File: src/rtl/lspc_pkg.sv
// Shared definitions for the LSPC VRAM slot scheduler: window start slots,
// window phase and access-owner encodings, and the CPU write-queue entry.
package lspc_pkg;

    localparam logic [3:0] WIN_REN0 = 4'd0;
    localparam logic [3:0] WIN_REN1 = 4'd4;
    localparam logic [3:0] WIN_REN2 = 4'd8;
    localparam logic [3:0] WIN_CPU  = 4'd12;

    typedef enum logic [1:0] {
        PH_ADDR = 2'd0,
        PH_STB1 = 2'd1,
        PH_STB2 = 2'd2,
        PH_DATA = 2'd3
    } phase_t;

    typedef enum logic [1:0] {
        OWN_NONE   = 2'd0,
        OWN_REN    = 2'd1,
        OWN_CPU_WR = 2'd2,
        OWN_CPU_PF = 2'd3
    } owner_t;

    typedef struct packed {
        logic [15:0] addr;
        logic [15:0] data;
    } wr_entry_t;

endpackage

File: src/rtl/lspc_vram_sched_if.sv
// Register-port (VRAMADDR/VRAMRW/VRAMMOD) and renderer fetch-port bundle
// between the LSPC front end (master) and the VRAM scheduler (slave).
interface lspc_vram_sched_if;

    logic        CPU_ADDR_WE;
    logic        CPU_RW_WE;
    logic        CPU_MOD_WE;
    logic [15:0] CPU_DATA;
    logic [15:0] CPU_RDATA;
    logic [15:0] CPU_VRAMADDR;
    logic [15:0] CPU_VRAMMOD;
    logic        CPU_BUSY;
    logic        CPU_OVF;
    logic        REN_REQ;
    logic [15:0] REN_ADDR;
    logic        REN_ACK;
    logic        REN_VALID;
    logic [15:0] REN_DATA;

    modport master (
        output CPU_ADDR_WE, CPU_RW_WE, CPU_MOD_WE, CPU_DATA, REN_REQ, REN_ADDR,
        input  CPU_RDATA, CPU_VRAMADDR, CPU_VRAMMOD, CPU_BUSY, CPU_OVF,
               REN_ACK, REN_VALID, REN_DATA
    );

    modport slave (
        input  CPU_ADDR_WE, CPU_RW_WE, CPU_MOD_WE, CPU_DATA, REN_REQ, REN_ADDR,
        output CPU_RDATA, CPU_VRAMADDR, CPU_VRAMMOD, CPU_BUSY, CPU_OVF,
               REN_ACK, REN_VALID, REN_DATA
    );

endinterface

File: src/rtl/lspc_vram_wfifo.sv
// CPU write queue: {addr, data} entries, DEPTH a power of two (>= 2).
// Head entry stays stable until popped, so it can drive a whole window.
module lspc_vram_wfifo
    import lspc_pkg::*;
#(
    parameter int unsigned DEPTH = 2
) (
    input  logic      clk,
    input  logic      rst,
    input  logic      push,
    input  wr_entry_t din,
    input  logic      pop,
    output wr_entry_t dout,
    output logic      full,
    output logic      empty
);

    localparam int unsigned AW = (DEPTH > 1) ? $clog2(DEPTH) : 1;

    wr_entry_t       mem [DEPTH];
    logic [AW:0]     wr_ptr;
    logic [AW:0]     rd_ptr;

    assign empty = (wr_ptr == rd_ptr);
    assign full  = (wr_ptr[AW] != rd_ptr[AW]) && (wr_ptr[AW-1:0] == rd_ptr[AW-1:0]);
    assign dout  = mem[rd_ptr[AW-1:0]];

    // Storage write; contents need no reset since pointers gate visibility.
    always_ff @(posedge clk) begin
        if (push && !full) mem[wr_ptr[AW-1:0]] <= din;
    end

    // Pointer update with synchronous reset.
    always_ff @(posedge clk) begin
        if (rst) begin
            wr_ptr <= '0;
            rd_ptr <= '0;
        end else begin
            if (push && !full) wr_ptr <= wr_ptr + 1'b1;
            if (pop && !empty) rd_ptr <= rd_ptr + 1'b1;
        end
    end

endmodule

File: src/rtl/lspc_vram_sched.sv
// LSPC VRAM time-slot scheduler. 16-clock frame, four 4-clock windows:
// SLOT 0/4/8 renderer, SLOT 12 CPU. Owns all lower/upper VRAM strobes.
// Optional macro VRAM_SLOT_STEAL_EN: an idle renderer window serves the CPU.
module lspc_vram_sched
    import lspc_pkg::*;
#(
    parameter int unsigned FIFO_DEPTH = 2
) (
    input  logic               CLK_24M,
    input  logic               RESET,
    lspc_vram_sched_if.slave   bus,
    output logic [14:0]        B,
    output logic               nBOE,
    output logic               nBWE,
    output logic [15:0]        E_OUT,
    input  logic [15:0]        E_IN,
    output logic               E_OE,
    output logic [10:0]        C,
    output logic               nCWE,
    output logic [15:0]        F_OUT,
    input  logic [15:0]        F_IN,
    output logic               F_OE
);

    logic [3:0]  slot;
    phase_t      phase;
    owner_t      owner_q, owner_cur;
    logic [15:0] vramaddr, vrammod, pf_addr_q, acc_addr, rd_data;
    logic [15:0] rdata, ren_data;
    logic        pf_pending, pf_kill, ovf, ren_ack, ren_valid;
    logic        ren_win, cpu_win, upper, is_wr, is_rd, stb, wr_done;
    logic        fifo_full, fifo_empty;
    wr_entry_t   fifo_din, head;

    assign phase   = phase_t'(slot[1:0]);
    assign ren_win = (slot == WIN_REN0) || (slot == WIN_REN1) || (slot == WIN_REN2);
`ifdef VRAM_SLOT_STEAL_EN
    assign cpu_win = (slot == WIN_CPU) || ren_win;
`else
    assign cpu_win = (slot == WIN_CPU);
`endif

    // Owner decision at window start; held for the remaining three phases.
    always_comb begin
        owner_cur = owner_q;
        if (phase == PH_ADDR) begin
            owner_cur = OWN_NONE;
            if (ren_win && bus.REN_REQ) owner_cur = OWN_REN;
            else if (cpu_win && !fifo_empty) owner_cur = OWN_CPU_WR;
            else if (cpu_win && pf_pending) owner_cur = OWN_CPU_PF;
        end
        if (RESET) owner_cur = OWN_NONE;
    end

    // Owner state register.
    always_ff @(posedge CLK_24M) begin
        if (RESET) owner_q <= OWN_NONE;
        else       owner_q <= owner_cur;
    end

    // Access address and VRAM pin drive for the current phase.
    always_comb begin
        acc_addr = '0;
        unique case (owner_cur)
            OWN_REN:    acc_addr = bus.REN_ADDR;
            OWN_CPU_WR: acc_addr = head.addr;
            OWN_CPU_PF: acc_addr = (phase == PH_ADDR) ? vramaddr : pf_addr_q;
            default:    acc_addr = '0;
        endcase
        upper   = acc_addr[15];
        is_wr   = (owner_cur == OWN_CPU_WR);
        is_rd   = (owner_cur == OWN_REN) || (owner_cur == OWN_CPU_PF);
        stb     = (phase == PH_STB1) || (phase == PH_STB2);
        B       = (owner_cur != OWN_NONE && !upper) ? acc_addr[14:0] : '0;
        C       = (owner_cur != OWN_NONE &&  upper) ? acc_addr[10:0] : '0;
        nBOE    = !(is_rd && !upper);
        nBWE    = !(is_wr && !upper && stb);
        nCWE    = !(is_wr &&  upper && stb);
        E_OE    = is_wr && !upper;
        F_OE    = is_wr &&  upper;
        E_OUT   = E_OE ? head.data : '0;
        F_OUT   = F_OE ? head.data : '0;
        rd_data = upper ? F_IN : E_IN;
        wr_done = is_wr && (phase == PH_DATA);
    end

    // An entry captures VRAMADDR as of enqueue; a same-clock address load wins.
    always_comb begin
        fifo_din.addr = bus.CPU_ADDR_WE ? bus.CPU_DATA : vramaddr;
        fifo_din.data = bus.CPU_DATA;
    end

    lspc_vram_wfifo #(.DEPTH(FIFO_DEPTH)) u_wfifo (
        .clk   (CLK_24M),
        .rst   (RESET),
        .push  (bus.CPU_RW_WE),
        .din   (fifo_din),
        .pop   (wr_done),
        .dout  (head),
        .full  (fifo_full),
        .empty (fifo_empty)
    );

    // Slot counter, CPU registers, prefetch tracking and read-data capture.
    always_ff @(posedge CLK_24M) begin
        if (RESET) begin
            slot       <= '0;
            vramaddr   <= '0;
            vrammod    <= '0;
            pf_addr_q  <= '0;
            pf_pending <= 1'b0;
            pf_kill    <= 1'b0;
            ovf        <= 1'b0;
            rdata      <= '0;
            ren_data   <= '0;
            ren_ack    <= 1'b0;
            ren_valid  <= 1'b0;
        end else begin
            slot      <= slot + 4'd1;
            ren_ack   <= (phase == PH_ADDR) && (owner_cur == OWN_REN);
            ren_valid <= (phase == PH_STB2) && (owner_cur == OWN_REN);
            if ((phase == PH_STB2) && (owner_cur == OWN_REN)) ren_data <= rd_data;
            if (phase == PH_ADDR) pf_addr_q <= vramaddr;
            // An address load during an in-flight prefetch (up to the capture
            // edge) marks its result stale; the new address gets its own prefetch.
            if (phase == PH_ADDR)
                pf_kill <= (owner_cur == OWN_CPU_PF) && bus.CPU_ADDR_WE;
            else if ((owner_cur == OWN_CPU_PF) && bus.CPU_ADDR_WE)
                pf_kill <= 1'b1;
            if ((phase == PH_STB2) && (owner_cur == OWN_CPU_PF) && !pf_kill && !bus.CPU_ADDR_WE)
                rdata <= rd_data;
            if (bus.CPU_ADDR_WE)  vramaddr <= bus.CPU_DATA;
            else if (wr_done)     vramaddr <= vramaddr + vrammod;
            if (bus.CPU_ADDR_WE || wr_done) pf_pending <= 1'b1;
            else if ((phase == PH_ADDR) && (owner_cur == OWN_CPU_PF)) pf_pending <= 1'b0;
            if (bus.CPU_MOD_WE) vrammod <= bus.CPU_DATA;
            if (bus.CPU_RW_WE && fifo_full) ovf <= 1'b1;
        end
    end

    assign bus.CPU_RDATA    = rdata;
    assign bus.CPU_VRAMADDR = vramaddr;
    assign bus.CPU_VRAMMOD  = vrammod;
    assign bus.CPU_BUSY     = !fifo_empty;
    assign bus.CPU_OVF      = ovf;
    assign bus.REN_ACK      = ren_ack;
    assign bus.REN_VALID    = ren_valid;
    assign bus.REN_DATA     = ren_data;

endmodule

File: src/flat_wrapper.sv
// flat-port wrapper written by rule: the top's interface ports become plain ports
module lspc_vram_sched_flat import lspc_pkg::*;
#(
    parameter int unsigned FIFO_DEPTH = 2
)
  (CLK_24M, RESET, B, nBOE, nBWE, E_OUT, E_IN, E_OE, C, nCWE, F_OUT, F_IN, F_OE, bus_CPU_ADDR_WE, bus_CPU_RW_WE, bus_CPU_MOD_WE, bus_CPU_DATA, bus_REN_REQ, bus_REN_ADDR, bus_CPU_RDATA, bus_CPU_VRAMADDR, bus_CPU_VRAMMOD, bus_CPU_BUSY, bus_CPU_OVF, bus_REN_ACK, bus_REN_VALID, bus_REN_DATA);
  lspc_vram_sched_if bus_i ();
  input  logic CLK_24M;
  input  logic RESET;
  output logic [14:0] B;
  output logic nBOE;
  output logic nBWE;
  output logic [15:0] E_OUT;
  input  logic [15:0] E_IN;
  output logic E_OE;
  output logic [10:0] C;
  output logic nCWE;
  output logic [15:0] F_OUT;
  input  logic [15:0] F_IN;
  output logic F_OE;
  input wire logic [$bits(bus_i.CPU_ADDR_WE)-1:0] bus_CPU_ADDR_WE;
  input wire logic [$bits(bus_i.CPU_RW_WE)-1:0] bus_CPU_RW_WE;
  input wire logic [$bits(bus_i.CPU_MOD_WE)-1:0] bus_CPU_MOD_WE;
  input wire logic [$bits(bus_i.CPU_DATA)-1:0] bus_CPU_DATA;
  input wire logic [$bits(bus_i.REN_REQ)-1:0] bus_REN_REQ;
  input wire logic [$bits(bus_i.REN_ADDR)-1:0] bus_REN_ADDR;
  output wire logic [$bits(bus_i.CPU_RDATA)-1:0] bus_CPU_RDATA;
  output wire logic [$bits(bus_i.CPU_VRAMADDR)-1:0] bus_CPU_VRAMADDR;
  output wire logic [$bits(bus_i.CPU_VRAMMOD)-1:0] bus_CPU_VRAMMOD;
  output wire logic [$bits(bus_i.CPU_BUSY)-1:0] bus_CPU_BUSY;
  output wire logic [$bits(bus_i.CPU_OVF)-1:0] bus_CPU_OVF;
  output wire logic [$bits(bus_i.REN_ACK)-1:0] bus_REN_ACK;
  output wire logic [$bits(bus_i.REN_VALID)-1:0] bus_REN_VALID;
  output wire logic [$bits(bus_i.REN_DATA)-1:0] bus_REN_DATA;
  assign bus_i.CPU_ADDR_WE = bus_CPU_ADDR_WE;
  assign bus_i.CPU_RW_WE = bus_CPU_RW_WE;
  assign bus_i.CPU_MOD_WE = bus_CPU_MOD_WE;
  assign bus_i.CPU_DATA = bus_CPU_DATA;
  assign bus_i.REN_REQ = bus_REN_REQ;
  assign bus_i.REN_ADDR = bus_REN_ADDR;
  assign bus_CPU_RDATA = bus_i.CPU_RDATA;
  assign bus_CPU_VRAMADDR = bus_i.CPU_VRAMADDR;
  assign bus_CPU_VRAMMOD = bus_i.CPU_VRAMMOD;
  assign bus_CPU_BUSY = bus_i.CPU_BUSY;
  assign bus_CPU_OVF = bus_i.CPU_OVF;
  assign bus_REN_ACK = bus_i.REN_ACK;
  assign bus_REN_VALID = bus_i.REN_VALID;
  assign bus_REN_DATA = bus_i.REN_DATA;
  lspc_vram_sched #(.FIFO_DEPTH(FIFO_DEPTH)) u_core (.CLK_24M(CLK_24M), .RESET(RESET), .bus(bus_i), .B(B), .nBOE(nBOE), .nBWE(nBWE), .E_OUT(E_OUT), .E_IN(E_IN), .E_OE(E_OE), .C(C), .nCWE(nCWE), .F_OUT(F_OUT), .F_IN(F_IN), .F_OE(F_OE));
endmodule
File: config.mk
export PLATFORM = asap7
export DESIGN_NAME = lspc_vram_sched_flat
export DESIGN_NICKNAME = d
export VERILOG_FILES = /design/src/rtl/lspc_pkg.sv /design/src/rtl/lspc_vram_sched_if.sv /design/src/rtl/lspc_vram_wfifo.sv /design/src/rtl/lspc_vram_sched.sv /design/src/flat_wrapper.sv
export SDC_FILE = /design/constraint.sdc
export NUM_CORES = 1
export LEC_CHECK = 0
export ABC_CLOCK_PERIOD_IN_PS = 426
export BUFFER_PORTS_ARGS = -buffer_cell BUFx3_ASAP7_75t_R
export CORE_MARGIN = 3
export CORE_UTILIZATION = 50
export CORNER = TC
export CTS_CLUSTER_SIZE = 20
export DETAILED_ROUTE_END_ITERATION = 10
export GPL_TIMING_DRIVEN = 0
export PLACE_DENSITY_LB_ADDON = 0.05
export SYNTH_ARGS = -nofsm -noshare
export SYNTH_HDL_FRONTEND = slang
export SYNTH_SLANG_ARGS = --single-unit
File: constraint.sdc
# times in ps, capacitances in fF
create_clock -name CLK_24M -period 426 [get_ports CLK_24M]
set_input_delay 85.2 -clock CLK_24M [delete_from_list [all_inputs] [get_ports CLK_24M]]
set_output_delay 85.2 -clock CLK_24M [all_outputs]
set_load 3 [all_outputs]
* Word level (Yosys, flattened, before mapping) *
Memories as Yosys holds them, arrays and structs flattened. A register that Yosys moved wholly into a read port is not among the register bits.
Cells that the tools add are included.

operators by class
  add/sub/neg operators = 4
  multipliers = 0
  divide/modulo/power cells = 0
  magnitude comparators = 0
  equality and inequality tests = 12
  shift-type cells = 0
  mux-type cells = 23
  bitwise gates (word level) = 0
  reductions and logical operators = 41

operators with widths
  kind                   count
  $mux W16               7
  $pmux W16 S3           1
  $logic_and A1 B1 Y1    22
  $add A16 B16 Y16       1
  $mux W15               1
  $mux W11               1
  $mux W2                5
  $eq A2 B2 Y1 const B   4
  $eq A4 B4 Y1 const B   2
  $logic_not A1 Y1       8
  $mux W1                8
  $reduce_bool A2 Y1     4
  $logic_or A1 B1 Y1     5
  $add A2 B1 Y2 const B  2
  $add A4 B1 Y4 const B  1
  $eq A2 B1 Y1 const B   2
  $eq A4 B3 Y1 const B   1
  $logic_not A4 Y1       1
  $eq A2 B2 Y1           1
  $logic_not A2 Y1       1
  $eq A1 B1 Y1           1
  $ne A1 B1 Y1           1

storage, ports and cells
  register bits after elaboration = 95
  bits in latches = 0
  memory bits (writable) = 64
  bits in read-only memories = 0
  logic and storage cells = 95
  memories = 1

memories
  memory              depth  width  read ports  clocked after Yosys merged registers in  write ports  line                   RTL
  u_core.u_wfifo.mem  2      32     1           1                                        1            lspc_vram_wfifo.sv:20  wr_entry_t mem [DEPTH];

* Logic depth before layout (Yosys ltp) *
Gate-level depths: netlist (run 1).

  word-level depth = 13
  mapped depth = 9
  gate-level depth less buffers = 8

* Modules after synthesis *
Synthesis (run 1) repeated with hierarchy kept, for this count alone.

unflattened totals
  cells, all modules = 1,080
  area, all modules = 136.556 µm²

modules (own cells, without submodules)
  module           instances  cells an instance  area an instance (µm²)
  lspc_vram_sched  1          722                86.066
  lspc_vram_wfifo  1          358                50.491

* Worst setup path after synthesis (run 1) *
No wires, ideal clock.

  path kind = reg2out
  start = reg u_core.slot[2]
  end = out C[5]
  arrival = 339.7 ps
  required time = 340.8 ps
  setup slack = 1.1 ps
  stages on the path, launching flop included = 9
  path buffers = 2
  cell sequence = DFFHQNx1 > OR3x1 > OR4x1 > AO21x1 > BUFx4f > AND2x4 > BUFx2 > AO222x2 > AND2x2

on the way
  longest elaborated chain between the ends = 11
  elaborated cells on any way between the ends = 21
  classes of those cells = eq/ne: 6; mux: 7; reduce/logical: 8

RTL lines
  element                                                           line                                          RTL
  start: declaration                                                lspc_vram_sched.sv:25                         logic [3:0] slot;
  start signal: assignment                                          lspc_vram_sched.sv:119                        slot <= slot + 4'd1;
  $eq A4 B4 Y1, or another cell as far along                        lspc_vram_sched.sv:40                         assign cpu_win = (slot == WIN_CPU);
  $logic_and A1 B1 Y1 / $logic_or A1 B1 Y1 (equally long branches)  lspc_vram_sched.sv:50, lspc_vram_sched.sv:36
  $mux W2 / $logic_or A1 B1 Y1 (equally long branches)              lspc_vram_sched.sv:50, lspc_vram_sched.sv:36
  $mux W2 / $logic_and A1 B1 Y1 (equally long branches)             lspc_vram_sched.sv:49, lspc_vram_sched.sv:48
  $mux W2 (*)                                                       lspc_vram_sched.sv:48                         if (ren_win && bus.REN_REQ) owner_cur = OWN_REN;
  $mux W2 (*)                                                       lspc_vram_sched.sv:46                         if (phase == PH_ADDR) begin
  $mux W2 (*)                                                       lspc_vram_sched.sv:52                         if (RESET) owner_cur = OWN_NONE;
  $eq A2 B2 Y1 / $eq A2 B1 Y1 (equally long branches)               lspc_vram_sched.sv:64                         unique case (owner_cur)
  $pmux W16 S3                                                      lspc_vram_sched.sv:64
  $logic_and A1 B1 Y1                                               lspc_vram_sched.sv:75                         C = (owner_cur != OWN_NONE && upper) ? acc_addr[10:0] : '0;
  $mux W11 (*)                                                      lspc_vram_sched.sv:75
  end: declaration                                                  flat_wrapper.sv:16                            output logic [10:0] C;

Mark *: on every way between the ends. The rest lies on a longest branch, timed or not.

* Final worst setup path (run 1) *
  start = reg u_core.u_wfifo.wr_ptr[1]
  end = out B[6]

on the way
  longest elaborated chain between the ends = 12
  elaborated cells on any way between the ends = 15
  classes of those cells = eq/ne: 4; mux: 6; reduce/logical: 5

RTL lines
  element                                              line                   RTL
  start: declaration                                   lspc_vram_wfifo.sv:21  logic [AW:0] wr_ptr;
  start signal: assignment                             lspc_vram_wfifo.sv:39  if (push && !full) wr_ptr <= wr_ptr + 1'b1;
  $eq A2 B2 Y1 (*)                                     lspc_vram_wfifo.sv:24  assign empty = (wr_ptr == rd_ptr);
  $logic_not A1 Y1 (*)                                 lspc_vram_sched.sv:49  else if (cpu_win && !fifo_empty) owner_cur = OWN_CPU_WR;
  $logic_and A1 B1 Y1 (*)                              lspc_vram_sched.sv:49
  $mux W2 (*)                                          lspc_vram_sched.sv:49
  $mux W2 (*)                                          lspc_vram_sched.sv:48
  $mux W2 (*)                                          lspc_vram_sched.sv:46
  $mux W2 (*)                                          lspc_vram_sched.sv:52
  $eq A2 B2 Y1 / $eq A2 B1 Y1 (equally long branches)  lspc_vram_sched.sv:64
  $pmux W16 S3                                         lspc_vram_sched.sv:64
  $logic_not A1 Y1                                     lspc_vram_sched.sv:74  B = (owner_cur != OWN_NONE && !upper) ? acc_addr[14:0] : '0;
  $logic_and A1 B1 Y1                                  lspc_vram_sched.sv:74
  $mux W15 (*)                                         lspc_vram_sched.sv:74
  end: declaration                                     flat_wrapper.sv:10     output logic [14:0] B;

Marks and branches as above.

==> reports/results.md, run 1 <==
| Result | Reported | Unit |
|:---|:---|:---|
| Result of the run | complete, but fails checks | - |
| Violated checks | setup timing | - |
| H-tree lvl count | 4 | - |
| Critical path class | flop to output port | - |
| Filler Cells Inserted | 1,494 | - |
| Post-synthesis average cell area | 0.124 | um2 |
| Ys flop type | DFFHQNx1_ASAP7_75t_R | - |
| Number of nets in the synthesized netlist | 1,144 | - |
| Leakage power summed over all cells | 171 | nW |
| Number of buffers created by CTS | 17 | - |
| WL/cell | 2.80 | um |
| Critical hold path startpoint | bus_CPU_DATA[6] | - |
| Clock tree root buffer cell | BUFx4_ASAP7_75t_R | - |
| Via count of the first global-routing pass | 9,672 | - |
| Achievable frequency | 2010 | MHz |
| DP HPWL | 3230 | um |
| Arr. time, crit path | 413 | ps |
| Count of yosys warnings during synthesis | 1 | - |
| Worst vdd rail ir drop | 4.15 | mV |
| Floorplan Core Area | 259 | um2 |
| Smallest setup slack after layout | -72.2 | ps |
| I/O Buffers | 200 | - |
| Cells after Synth | 1,073 | - |
| Unrepaired setup endpoints after global routing | yes | - |
| Routed M3 length | 1830 | um |
| Worst-case reg-to-reg path depth | 11 | - |
| Crit path capture type | output port | - |
| Horizontal die dimension | 22.3 | um |
| Drt first-iter violations | 193 | - |
| Biggest fanout along the worst timing path | 5 | - |
| Startpoint of the worst register-to-register path | u_core.slot[2] | - |
| Total M4 wirelength after detailed routing | 565 | um |
| Clock insertion delay at the later pin of the skew report | 86 | ps |
| Worst hold slack | 26.5 | ps |
| Fraction of layout instances using a drive strength above 1 | 0.496 | - |
| Total instance count after detailed placement | 1,391 | - |
| Sequential element share of the synthesized area | 0.350 | - |
| Number of synthesized register bits | 160 | - |
| Startpoint types | flop | - |
| Commonest non-fill, non-tap cell in the layout | BUFx3_ASAP7_75t_R | - |
| Measured slew at the worst slew-check pin | 118 | ps |
| Endpoints failing setup | 63 | - |
| Clock buffer depth | 2 | - |
| Sum of negative setup slack | -3666 | ps |
| Total iterations of the first detailed-routing run | 4 | - |
| Max-cap viol count | 0 | - |
| M2 Routed Length | 1440 | um |
| Power per cell area | 8160 | nW/um2 |
| TritonCTS clock tree | built | - |
| Number of hold-slack violations in the final timing report | 0 | - |
| Aggregate global-route resource usage | 0.0949 | - |
| Fraction of the cycle the final worst path needs | 1.17 | - |
| Setup slack of the worst register-to-register path | 13 | ps |
| Clock net sink count | 160 | - |
| Initial cell density of the core | 0.514 | - |
| Number of rows created at floorplan | 59 | - |
| Post-DP Area | 154 | um2 |
| Total Wirelength | 4070 | um |
| Hold Path Stages | 2 | - |
| IO Pins | 201 | - |
| Vias | 10,800 | - |
| Global placement routability congestion | 0.579 | - |
| Net count reported at finish | 1,394 | - |
| Antenna diode instance count | 0 | - |
| Wire length of the first global-routing pass | 5890 | um |
| Final non-filler cell total | 1,454 | - |
| # DRC | 0 | - |
| Required time worst endpoint | 341 | ps |
| Pin count of the biggest net entering global routing | 17 | - |
| Design Area, Final | 165 | um2 |
| Layout overhead on the synthesized area | 24.2 | % |
| Core occupancy in the finished layout | 0.639 | - |
| Remaining antenna violation count after routing | 0 | - |
| DP Worst Slack | -64.7 | ps |
| Number of vias per cell | 7.44 | - |
| Worst clock skew | 6.37 | ps |
| Netlist area before placement | 133 | um2 |
| R2r endpoint | u_core.bus.CPU_RDATA[7] | - |
| Worst hold path class | primary input to flop | - |
| Max Transition Viols Final | 0 | - |
| Height of the die | 22.3 | um |
| Commonest cells after routing, fill and taps aside | 214 x BUFx3_ASAP7_75t_R, 159 x DFFHQNx1_ASAP7_75t_R, 155 x NAND2x1_ASAP7_75t_R | - |
| Area enclosed by the die boundary | 498 | um2 |
| Worst hold path endpoint | u_core.u_wfifo.mem[1][6] | - |
| Worst-path clk slew | 20 | ps |
| Post-route total power | 1.35 | mW |
| Final period demand of the worst path | 498 | ps |
| Worst slew margin relative to its limit | 0.631 | - |
| Synth unique cells | 45 | - |
| Crit. Startpoint | u_core.u_wfifo.wr_ptr[1] | - |
| Congestion Overflow GR | 0 | - |
| Share of flip-flops with an asynchronous set or reset after synthesis | 0 | - |
sequential cells by signal, summed over array words and instances, names as in the netlist, 4 cells and up, named ones only:
signal / count
u_core.u_wfifo.mem: 64
u_core.bus.CPU_RDATA: 16
u_core.bus.CPU_VRAMADDR: 16
u_core.bus.CPU_VRAMMOD: 16
u_core.bus.REN_DATA: 16
u_core.pf_addr_q: 16
u_core.slot: 4
worst max path at each step:
stage	depth (start not counted)	slack, ps	endpoint
after floorplan	8	1	C[5]
after global placement	8	-63	B[12]
after detailed placement	8	-65	B[12]
after CTS	9	-69	B[6]
after global routing	9	-83	C[4]
final	9	-72	B[6]
critical path, cell delays in order, from the launching register on:
cell and delay [ps]:
DFFHQNx1_ASAP7_75t_R 65, XOR2x2_ASAP7_75t_R 35, OR4x1_ASAP7_75t_R 42, AO21x2_ASAP7_75t_R 30, BUFx6f_ASAP7_75t_R 21, AND2x4_ASAP7_75t_R 25, BUFx6f_ASAP7_75t_R 21, AO222x2_ASAP7_75t_R 43
AND2x2_ASAP7_75t_R 24, BUFx6f_ASAP7_75t_R 18
cell usage after synthesis (all sizes together) (4+ instances only):
master / number / area [um2]
AND2: 80 / 7.06
AND3: 10 / 0.875
AND4: 41 / 4.33
AO21: 33 / 2.89
AO222: 15 / 2.62
AO32: 4 / 0.467
AOI21: 8 / 0.933
AOI211: 6 / 1.05
BUF: 77 / 6.08
DFFHQN: 160 / 46.7
INV: 95 / 4.20
MAJ: 12 / 1.57
NAND2: 157 / 13.8
NOR2: 49 / 4.29
OA21: 102 / 10.4
OA211: 22 / 2.57
OAI21: 31 / 3.62
OAI22: 5 / 0.729
OR2: 26 / 2.27
OR3: 77 / 6.74
OR4: 4 / 0.408
XNOR2: 21 / 3.37
XOR2: 15 / 2.41
cell families (layout without fill, tap and decap cells):
| kind of cell | count (synthesis) | count (layout) | synth area share |
|---|---|---|---|
| adders and majority gates | 13 | 13 | 0.0134 |
| DFF | 160 | 160 | 0.350 |
| AOI/OAI and AO/OA | 240 | 240 | 0.209 |
| and+or+nand+nor | 452 | 452 | 0.307 |
| xor gates and xnor gates | 36 | 36 | 0.0433 |
| buffers and inverters | 172 | 435 | 0.0772 |
where the power goes:
group	switching, mW	internal (mW)
logic	0.156	0.177
clock network	0.192	0.242
registers	0.0440	0.539
total	0.392	0.957
per-layer routing:
metal	up-vias	global-route usage	part of all wire
M1	4105	-	-
M2	5832	0.201	0.35
M3	743	0.181	0.45
M4	131	0.0484	0.14
M5	0	0.0343	0.056
M6	0	0	0
M7	-	0	0
timing repair:
| action | CTS | global route |
|---|---|---|
| resized for setup | 53 | 8 |
| pin swaps | 20 | 12 |
| hold buffers | 0 | 0 |
| setup buffers | 28 | 2 |
| endpoints found under the setup margin | 63 | 63 |
| cloned | 3 | 0 |
cell type report:
cell class	count	area [um2]	share of cell area
repair buffers	233	21.9	0.133
clock inverters	10	1.25	0.00758
plain buffers	75	6.46	0.0390
inverters	95	4.21	0.0255
well taps	118	3.44	0.0208
clock buffers	22	4.64	0.0280
flip-flops and latches	160	46.7	0.282
multi-input cells	741	76.8	0.464
Power figures use the tool's default switching activity.
==> run 2, diff against run 1 <==
Settings changed: ABC_CLOCK_PERIOD_IN_PS 426 to 400, CORE_ASPECT_RATIO set to 1.1.
Clock period 426 ps to 400 ps, I/O delays scaled along.
==> run 2 against run 1 <==
Compared with the run above: the flow still finishes with violations (setup timing); clock power is 6.5% higher; non-clock buffer count is 5 higher; cell count is 0.76% higher; final area is 2.7% higher; core utilization is 1.6 points higher; combinational power is 8.7% higher; clock-buffer cell count is 4 lower; sequential power is 6.5% higher; critical path type unchanged; largest cell class unchanged.
==> reports/results.md, run 2 (synthesis gave the netlist of run 1 again) <==
| Result | Reported | Unit | Delta |
|:---|:---|:---|:---|
| DP Worst Slack | -57.7 | ps | +7.01 ps |
| TritonCTS clock tree | built | - |  |
| Required time worst endpoint | 320 | ps | -21 ps |
| Area enclosed by the die boundary | 498 | um2 | about the same |
| Via count of the first global-routing pass | 9,645 | - | -0.28% |
| Worst hold path class | primary input to flop | - |  |
| Measured slew at the worst slew-check pin | 116 | ps | -1.80 ps |
| Number of rows created at floorplan | 62 | - | +5.1% |
| Worst slew margin relative to its limit | 0.637 | - | +0.00562 |
| Max-cap viol count | 0 | - | unchanged |
| H-tree lvl count | 4 | - | unchanged |
| Clock net sink count | 160 | - | unchanged |
| Biggest fanout along the worst timing path | 5 | - | unchanged |
| Crit path capture type | output port | - |  |
| Clock buffer depth | 2 | - | unchanged |
| Initial cell density of the core | 0.513 | - | -0.00101 |
| Achievable frequency | 2020 | MHz |  |
| Total Wirelength | 4100 | um | +0.71% |
| Congestion Overflow GR | 0 | - | unchanged |
| Wire length of the first global-routing pass | 5860 | um | -0.56% |
| Endpoints failing setup | 63 | - | unchanged |
| Violated checks | setup timing | - |  |
| Total instance count after detailed placement | 1,397 | - | +0.43% |
| Filler Cells Inserted | 1,445 | - | -3.3% |
| Commonest cells after routing, fill and taps aside | 196 x BUFx3_ASAP7_75t_R, 160 x DFFHQNx1_ASAP7_75t_R, 154 x NAND2x1_ASAP7_75t_R | - |  |
| Total M4 wirelength after detailed routing | 554 | um | -1.9% |
| M2 Routed Length | 1460 | um | +1.2% |
| Routed M3 length | 1840 | um | +0.66% |
| Horizontal die dimension | 21.6 | um | -3.4% |
| Setup slack of the worst register-to-register path | 9 | ps | -4 ps |
| IO Pins | 201 | - | unchanged |
| Final non-filler cell total | 1,465 | - | +0.76% |
| Leakage power summed over all cells | 177 | nW | +3.9% |
| Post-route total power | 1.44 | mW | +7.0% |
| Worst vdd rail ir drop | 3.66 | mV | -12% |
| Number of hold-slack violations in the final timing report | 0 | - | unchanged |
| DP HPWL | 3220 | um | -0.18% |
| Final period demand of the worst path | 494 | ps |  |
| Pin count of the biggest net entering global routing | 19 | - | +2 |
| Clock tree root buffer cell | BUFx4_ASAP7_75t_R | - |  |
| Sum of negative setup slack | -5017 | ps | -1351 ps |
| Fraction of layout instances using a drive strength above 1 | 0.509 | - | +0.0131 |
| Total iterations of the first detailed-routing run | 4 | - | unchanged |
| WL/cell | 2.80 | um | about the same |
| Net count reported at finish | 1,399 | - | +0.36% |
| Unrepaired setup endpoints after global routing | yes | - |  |
| Number of vias per cell | 7.34 | - | -1.2% |
| Remaining antenna violation count after routing | 0 | - | unchanged |
| Commonest non-fill, non-tap cell in the layout | BUFx3_ASAP7_75t_R | - |  |
| Arr. time, crit path | 414 | ps | about the same |
| Max Transition Viols Final | 0 | - | unchanged |
| Layout overhead on the synthesized area | 27.5 | % |  |
| Result of the run | complete, but fails checks | - |  |
| Critical path class | flop to output port | - |  |
| Vias | 10,800 | - | -0.50% |
| I/O Buffers | 200 | - | unchanged |
| Power per cell area | 8500 | nW/um2 | +4.2% |
| Aggregate global-route resource usage | 0.0959 | - | +0.000981 |
| Worst clock skew | 7.04 | ps | +0.675 ps |
| Clock insertion delay at the later pin of the skew report | 87 | ps | about the same |
| Worst-path clk slew | 20 | ps | about the same |
| Largest register FFs | 64 | - | unchanged |
| Smallest setup slack after layout | -94.0 | ps | -21.8 ps |
| Floorplan Core Area | 259 | um2 | +0.20% |
| Global placement routability congestion | 0.589 | - | +1.7% |
| Fraction of the cycle the final worst path needs | 1.24 | - |  |
| # DRC | 0 | - | unchanged |
| Hold-fix buffer count after cts | 0 | - | unchanged |
| Core occupancy in the finished layout | 0.655 | - | +0.0158 |
| Drt first-iter violations | 265 | - | +37% |
| Startpoint types | flop | - |  |
| Antenna diode instance count | 0 | - | unchanged |
| Height of the die | 23.1 | um | +3.6% |
| Number of buffers created by CTS | 17 | - | unchanged |
==> run 2: per-layer routing <==
layer / vias up / global-route usage / share of wire
M3: 690 / 0.182 / 0.45
M1: 4115 / - / -
M4: 132 / 0.0450 / 0.14
M7: - / 0 / 0
M2: 5816 / 0.205 / 0.36
M6: 0 / 0 / 0
M5: 4 / 0.0367 / 0.058
==> run 2: power by group <==
part | internal, mW | leakage, nW | total, mW | switching [mW]
sequential | 0.573 | 36.0 | 0.621 | 0.0479
clock | 0.229 | 8.17 | 0.461 | 0.232
combinational | 0.190 | 133 | 0.362 | 0.172
total | 0.992 | 177 | 1.44 | 0.452
==> run 2: area by class of cell <==
cell class / instances / area (um2) / area share
sequential: 160 / 46.7 / 0.275
inverter: 95 / 4.24 / 0.0250
clock buffer: 18 / 3.81 / 0.0224
clock inverter: 14 / 3.48 / 0.0205
multi-input combinational: 741 / 77.9 / 0.458
tap: 124 / 3.62 / 0.0213
timing repair buffer: 238 / 23.6 / 0.139
buffer: 75 / 6.63 / 0.0391
==> run 2: worst paths after layout <==
kind                                          startpoint                        to  cells past startpoint
worst min-delay path                     bus_CPU_DATA[6]  u_core.u_wfifo.mem[1][6]                      2
worst min register to register  u_core.u_wfifo.mem[0][1]  u_core.u_wfifo.mem[0][1]                      2
worst max register to register  u_core.u_wfifo.wr_ptr[0]   u_core.bus.CPU_RDATA[3]                     11
worst max-delay path                      u_core.slot[0]                      C[1]                     10
==> run 2: worst max-delay path, cell delays in order (launching register included) <==
cell and delay, ps:
DFFHQNx1_ASAP7_75t_R 60, NAND2x1_ASAP7_75t_R 18, BUFx3_ASAP7_75t_R 23, OR4x1_ASAP7_75t_R 40, AO21x2_ASAP7_75t_R 30, BUFx6f_ASAP7_75t_R 21, AND2x4_ASAP7_75t_R 24, BUFx3_ASAP7_75t_R 24
AO222x2_ASAP7_75t_R 42, AND2x2_ASAP7_75t_R 22, BUFx3_ASAP7_75t_R 20
==> run 2: through the flow <==
step / hold slack (ps) / area [um2]
detailed placement: 64.6 / 155
floorplan: 63.4 / 134
global route: 13.6 / 170
global placement: 64.8 / 155
CTS: 16.5 / 168
finish: 17.8 / 170
==> run 2: repair_timing <==
action | CTS | global route
pin swaps | 28 | 10
endpoints found under the setup margin | 63 | 83
gates resized for setup | 70 | 30
hold endpoints to repair | 0 | 0
setup buffers | 34 | 0
cloned | 4 | 0
==> run 3, diff against run 2 <==
Settings changed: CELL_PAD_IN_SITES_DETAIL_PLACEMENT set to 1, CELL_PAD_IN_SITES_GLOBAL_PLACEMENT set to 1, CORE_UTILIZATION 50 to 40, REMOVE_ABC_BUFFERS set to 1.
==> run 3 against run 2 <==
Compared with the run above: the run still ends with setup timing unresolved; cell count down 1.6%; flip-flop and latch count stayed put; critical path type unchanged; die area grew 18%.
==> reports/results.md, run 3 (synthesis gave the netlist of run 1 again) <==
| Result | Reported | Unit | Delta |
|:---|:---|:---|:---|
| Commonest non-fill, non-tap cell in the layout | BUFx3_ASAP7_75t_R | - |  |
| Floorplan Core Area | 323 | um2 | +24% |
| Startpoint of the worst register-to-register path | u_core.slot[0] | - |  |
| Remaining antenna violation count after routing | 0 | - | unchanged |
| Worst hold path endpoint | u_core.u_wfifo.mem[1][9] | - |  |
| Total iterations of the first detailed-routing run | 3 | - | -1 |
| Arr. time, crit path | 433 | ps | +19 ps |
| Via count of the first global-routing pass | 9,702 | - | +0.59% |
| Clock buffer depth | 2 | - | unchanged |
| Final period demand of the worst path | 513 | ps | +18.8 ps |
| Int Power | 1.03 | mW | +3.5% |
| Switching part of the total power | 0.279 | - | -0.0343 |
| Critical path class | flop to output port | - |  |
| Clock insertion delay at the later pin of the skew report | 87 | ps | about the same |
| Critical hold path startpoint | bus_CPU_DATA[9] | - |  |
| Largest register FFs | 64 | - | unchanged |
| Logic pwr share | 0.255 | - | +0.004 |
| Drt first-iter violations | 163 | - | -38% |
| Slowest stage cell, crit path | DFFHQNx2_ASAP7_75t_R | - |  |
| Result of the run | complete, but fails checks | - |  |
| Worst-path cell chain | NAND2x2 > BUFx3 > AO211x2 > AND5x2 > BUFx3 > NOR2x1 > OA211x2 > BUFx6f > AND2x4 > BUFx6f | - |  |
| Clock tree root buffer cell | BUFx4_ASAP7_75t_R | - |  |
| Clock net sink count | 160 | - | unchanged |
| Global placement routability congestion | 0.563 | - | -4.5% |
| Number of hold-slack violations in the final timing report | 0 | - | unchanged |
| Startpoint types | flop | - |  |
| Commonest cells after routing, fill and taps aside | 197 x BUFx3_ASAP7_75t_R, 156 x DFFHQNx1_ASAP7_75t_R, 154 x NAND2x1_ASAP7_75t_R | - |  |
| Worst path bufs/invs | 4 | - | unchanged |
| Worst clock skew | 6.45 | ps | -0.591 ps |
| Congestion Overflow GR | 0 | - | unchanged |
| Measured slew at the worst slew-check pin | 130 | ps | +14.2 ps |
| Violated checks | setup timing | - |  |
| Worst hold path class | primary input to flop | - |  |
| Smallest setup slack after layout | -113 | ps | -18.8 ps |
| Total Wirelength | 4240 | um | +3.4% |
| DP Worst Slack | -342 | ps | -284 ps |
| Aggregate global-route resource usage | 0.0828 | - | -0.0131 |
| Clock group share of total power | 0.305 | - | -0.014 |
| Number of vias per cell | 7.29 | - | -0.77% |
| Fraction of layout instances using a drive strength above 1 | 0.504 | - | -0.00435 |
| Worst-case reg-to-reg path depth | 11 | - | unchanged |
| Net load switching power | 396 | uW | -12% |
| Height of the die | 25.1 | um | +8.7% |
| Wire length of the first global-routing pass | 6030 | um | +3.0% |
| Hold-fix buffer count after cts | 0 | - | unchanged |
| Crit path capture type | output port | - |  |
| Worst vdd rail ir drop | 2.77 | mV | -24% |
| Net count reported at finish | 1,365 | - | -2.4% |
| Required time worst endpoint | 320 | ps | about the same |
| Achievable frequency | 1950 | MHz | -3.7% |
| Max Transition Viols Final | 0 | - | unchanged |
| # DRC | 0 | - | unchanged |
| H-tree lvl count | 4 | - | unchanged |
| Top cell family by delay on the critical path | simple AND/OR/NAND/NOR gates | - |  |
| Sum of negative setup slack | -6208 | ps | -1192 ps |
| Vias | 10,500 | - | -2.4% |
| Antenna diode instance count | 0 | - | unchanged |
| Delay of the slowest critical-path stage | 68 | ps | +7 ps |
| IO Pins | 201 | - | unchanged |
| Number of rows created at floorplan | 69 | - | +11% |
| Endpoints failing setup | 74 | - | +17% |
| TritonCTS clock tree | built | - |  |
| Worst-path clk slew | 18 | ps | -2 ps |
| Fraction of the cycle the final worst path needs | 1.28 | - | +0.0470 |
| Crit. Startpoint | u_core.slot[0] | - |  |
| Setup slack of the worst register-to-register path | -46 | ps | -55 ps |
| Max-cap viol count | 0 | - | unchanged |
| Total instance count after detailed placement | 1,349 | - | -3.4% |
| Unrepaired setup endpoints after global routing | yes | - |  |
| Power share of the sequential group | 0.440 | - | +0.010 |
| Final non-filler cell total | 1,441 | - | -1.6% |
| DP HPWL | 2870 | um | -11% |
| Leakage power summed over all cells | 185 | nW | +4.2% |
| Horizontal die dimension | 23.4 | um | +8.5% |
| R2r endpoint | u_core.bus.REN_DATA[5] | - |  |
| Hold Path Stages | 2 | - | unchanged |
| Area enclosed by the die boundary | 588 | um2 | +18% |
| Power per cell area | 8360 | nW/um2 | -1.7% |
| Biggest fanout along the worst timing path | 7 | - | +2 |
| Number of buffers created by CTS | 17 | - | unchanged |
| Worst slew margin relative to its limit | 0.593 | - | -0.0443 |
| I/O Buffers | 200 | - | unchanged |
| WL/cell | 2.94 | um | +5.1% |
| Layout overhead on the synthesized area | 27.9 | % |  |
| Initial cell density of the core | 0.412 | - | -0.101 |
| Pin count of the biggest net entering global routing | 65 | - | +46 |
==> run 3: cell count changes in the layout (fill, tap and decap cells not counted), moves of 4 or more <==
cell	previous run	this run
NOR2x1_ASAP7_75t_R	33	28
BUFx6f_ASAP7_75t_R	53	59
AND2x4_ASAP7_75t_R	7	13
AND2x2_ASAP7_75t_R	73	67
DFFHQNx1_ASAP7_75t_R	160	156
BUFx12f_ASAP7_75t_R	3	8
BUFx16f_ASAP7_75t_R	0	5
BUFx10_ASAP7_75t_R	16	22
NOR2x2_ASAP7_75t_R	16	21
BUFx2_ASAP7_75t_R	59	3
CKINVDCx5p33_ASAP7_75t_R	4	0
==> run 3: repair_timing <==
item	in CTS	in global routing
resized for setup	81	65
setup buffers	52	6
pin swaps	23	27
endpoints found under the setup margin	117	78
gates cloned	5	1
==> run 3: per-stage QoR <==
stage / hold WS [ps] / area [um2] / power [mW] / util
2_1_floorplan: 63.6 / 127 / 0.891 / -
3_5_place_dp: 65.0 / 152 / 0.973 / 0.471
3_3_place_gp: 65.0 / 149 / 0.965 / 0.460
6_report: 18.2 / 170 / 1.42 / 0.527
4_1_cts: 15.5 / 166 / 1.42 / 0.513
5_1_grt: 12.5 / 170 / 1.46 / 0.527
==> run 3: worst max path at each step <==
stage / endpoint / slack, ps / cells past startpoint
final: B[7] / -113 / 10
after global routing: nBWE / -129 / 11
after CTS: nBWE / -110 / 11
after detailed placement: E_OUT[11] / -342 / 10
after global placement: E_OUT[11] / -613 / 7
after floorplan: nBWE / -344 / 7
==> run 3: layout make-up <==
type	count	area [um2]
multi-input combinational	744	79.2
sequential	160	46.7
clock buffer	25	4.90
clock inverter	3	0.219
timing repair buffer	276	30.9
fill	2212	153
inverter	95	4.37
tap	138	4.02
==> run 3: worst reg2reg max path: stages, from the launching register on <==
cell                  delay [ps]
DFFHQNx2_ASAP7_75t_R          68
NAND2x2_ASAP7_75t_R           28
BUFx6f_ASAP7_75t_R            26
OA21x2_ASAP7_75t_R            26
BUFx3_ASAP7_75t_R             19
AND4x2_ASAP7_75t_R            70
BUFx3_ASAP7_75t_R             37
NAND3x1_ASAP7_75t_R           30
BUFx10_ASAP7_75t_R            42
BUFx10_ASAP7_75t_R            35
NAND2x1_ASAP7_75t_R           20
AND4x1_ASAP7_75t_R            31
==> run 3: per-layer routing <==
| metal | track usage | wire length (um) |
|---|---|---|
| M5 | 0.0258 | 181 |
| M4 | 0.0403 | 418 |
| M3 | 0.160 | 1960 |
| M6 | 0 | 0 |
| M2 | 0.178 | 1680 |
| M7 | 0 | 0 |
==> run 3: power groups by stage <==
stage                     sequential (mW)  combinational, mW  clock [mW]
after detailed placement            0.644              0.329           0
after global routing                0.630              0.380       0.454
after global placement              0.643              0.322           0
final                               0.627              0.363       0.434
after CTS                           0.627              0.354       0.439
after floorplan                     0.638              0.253           0
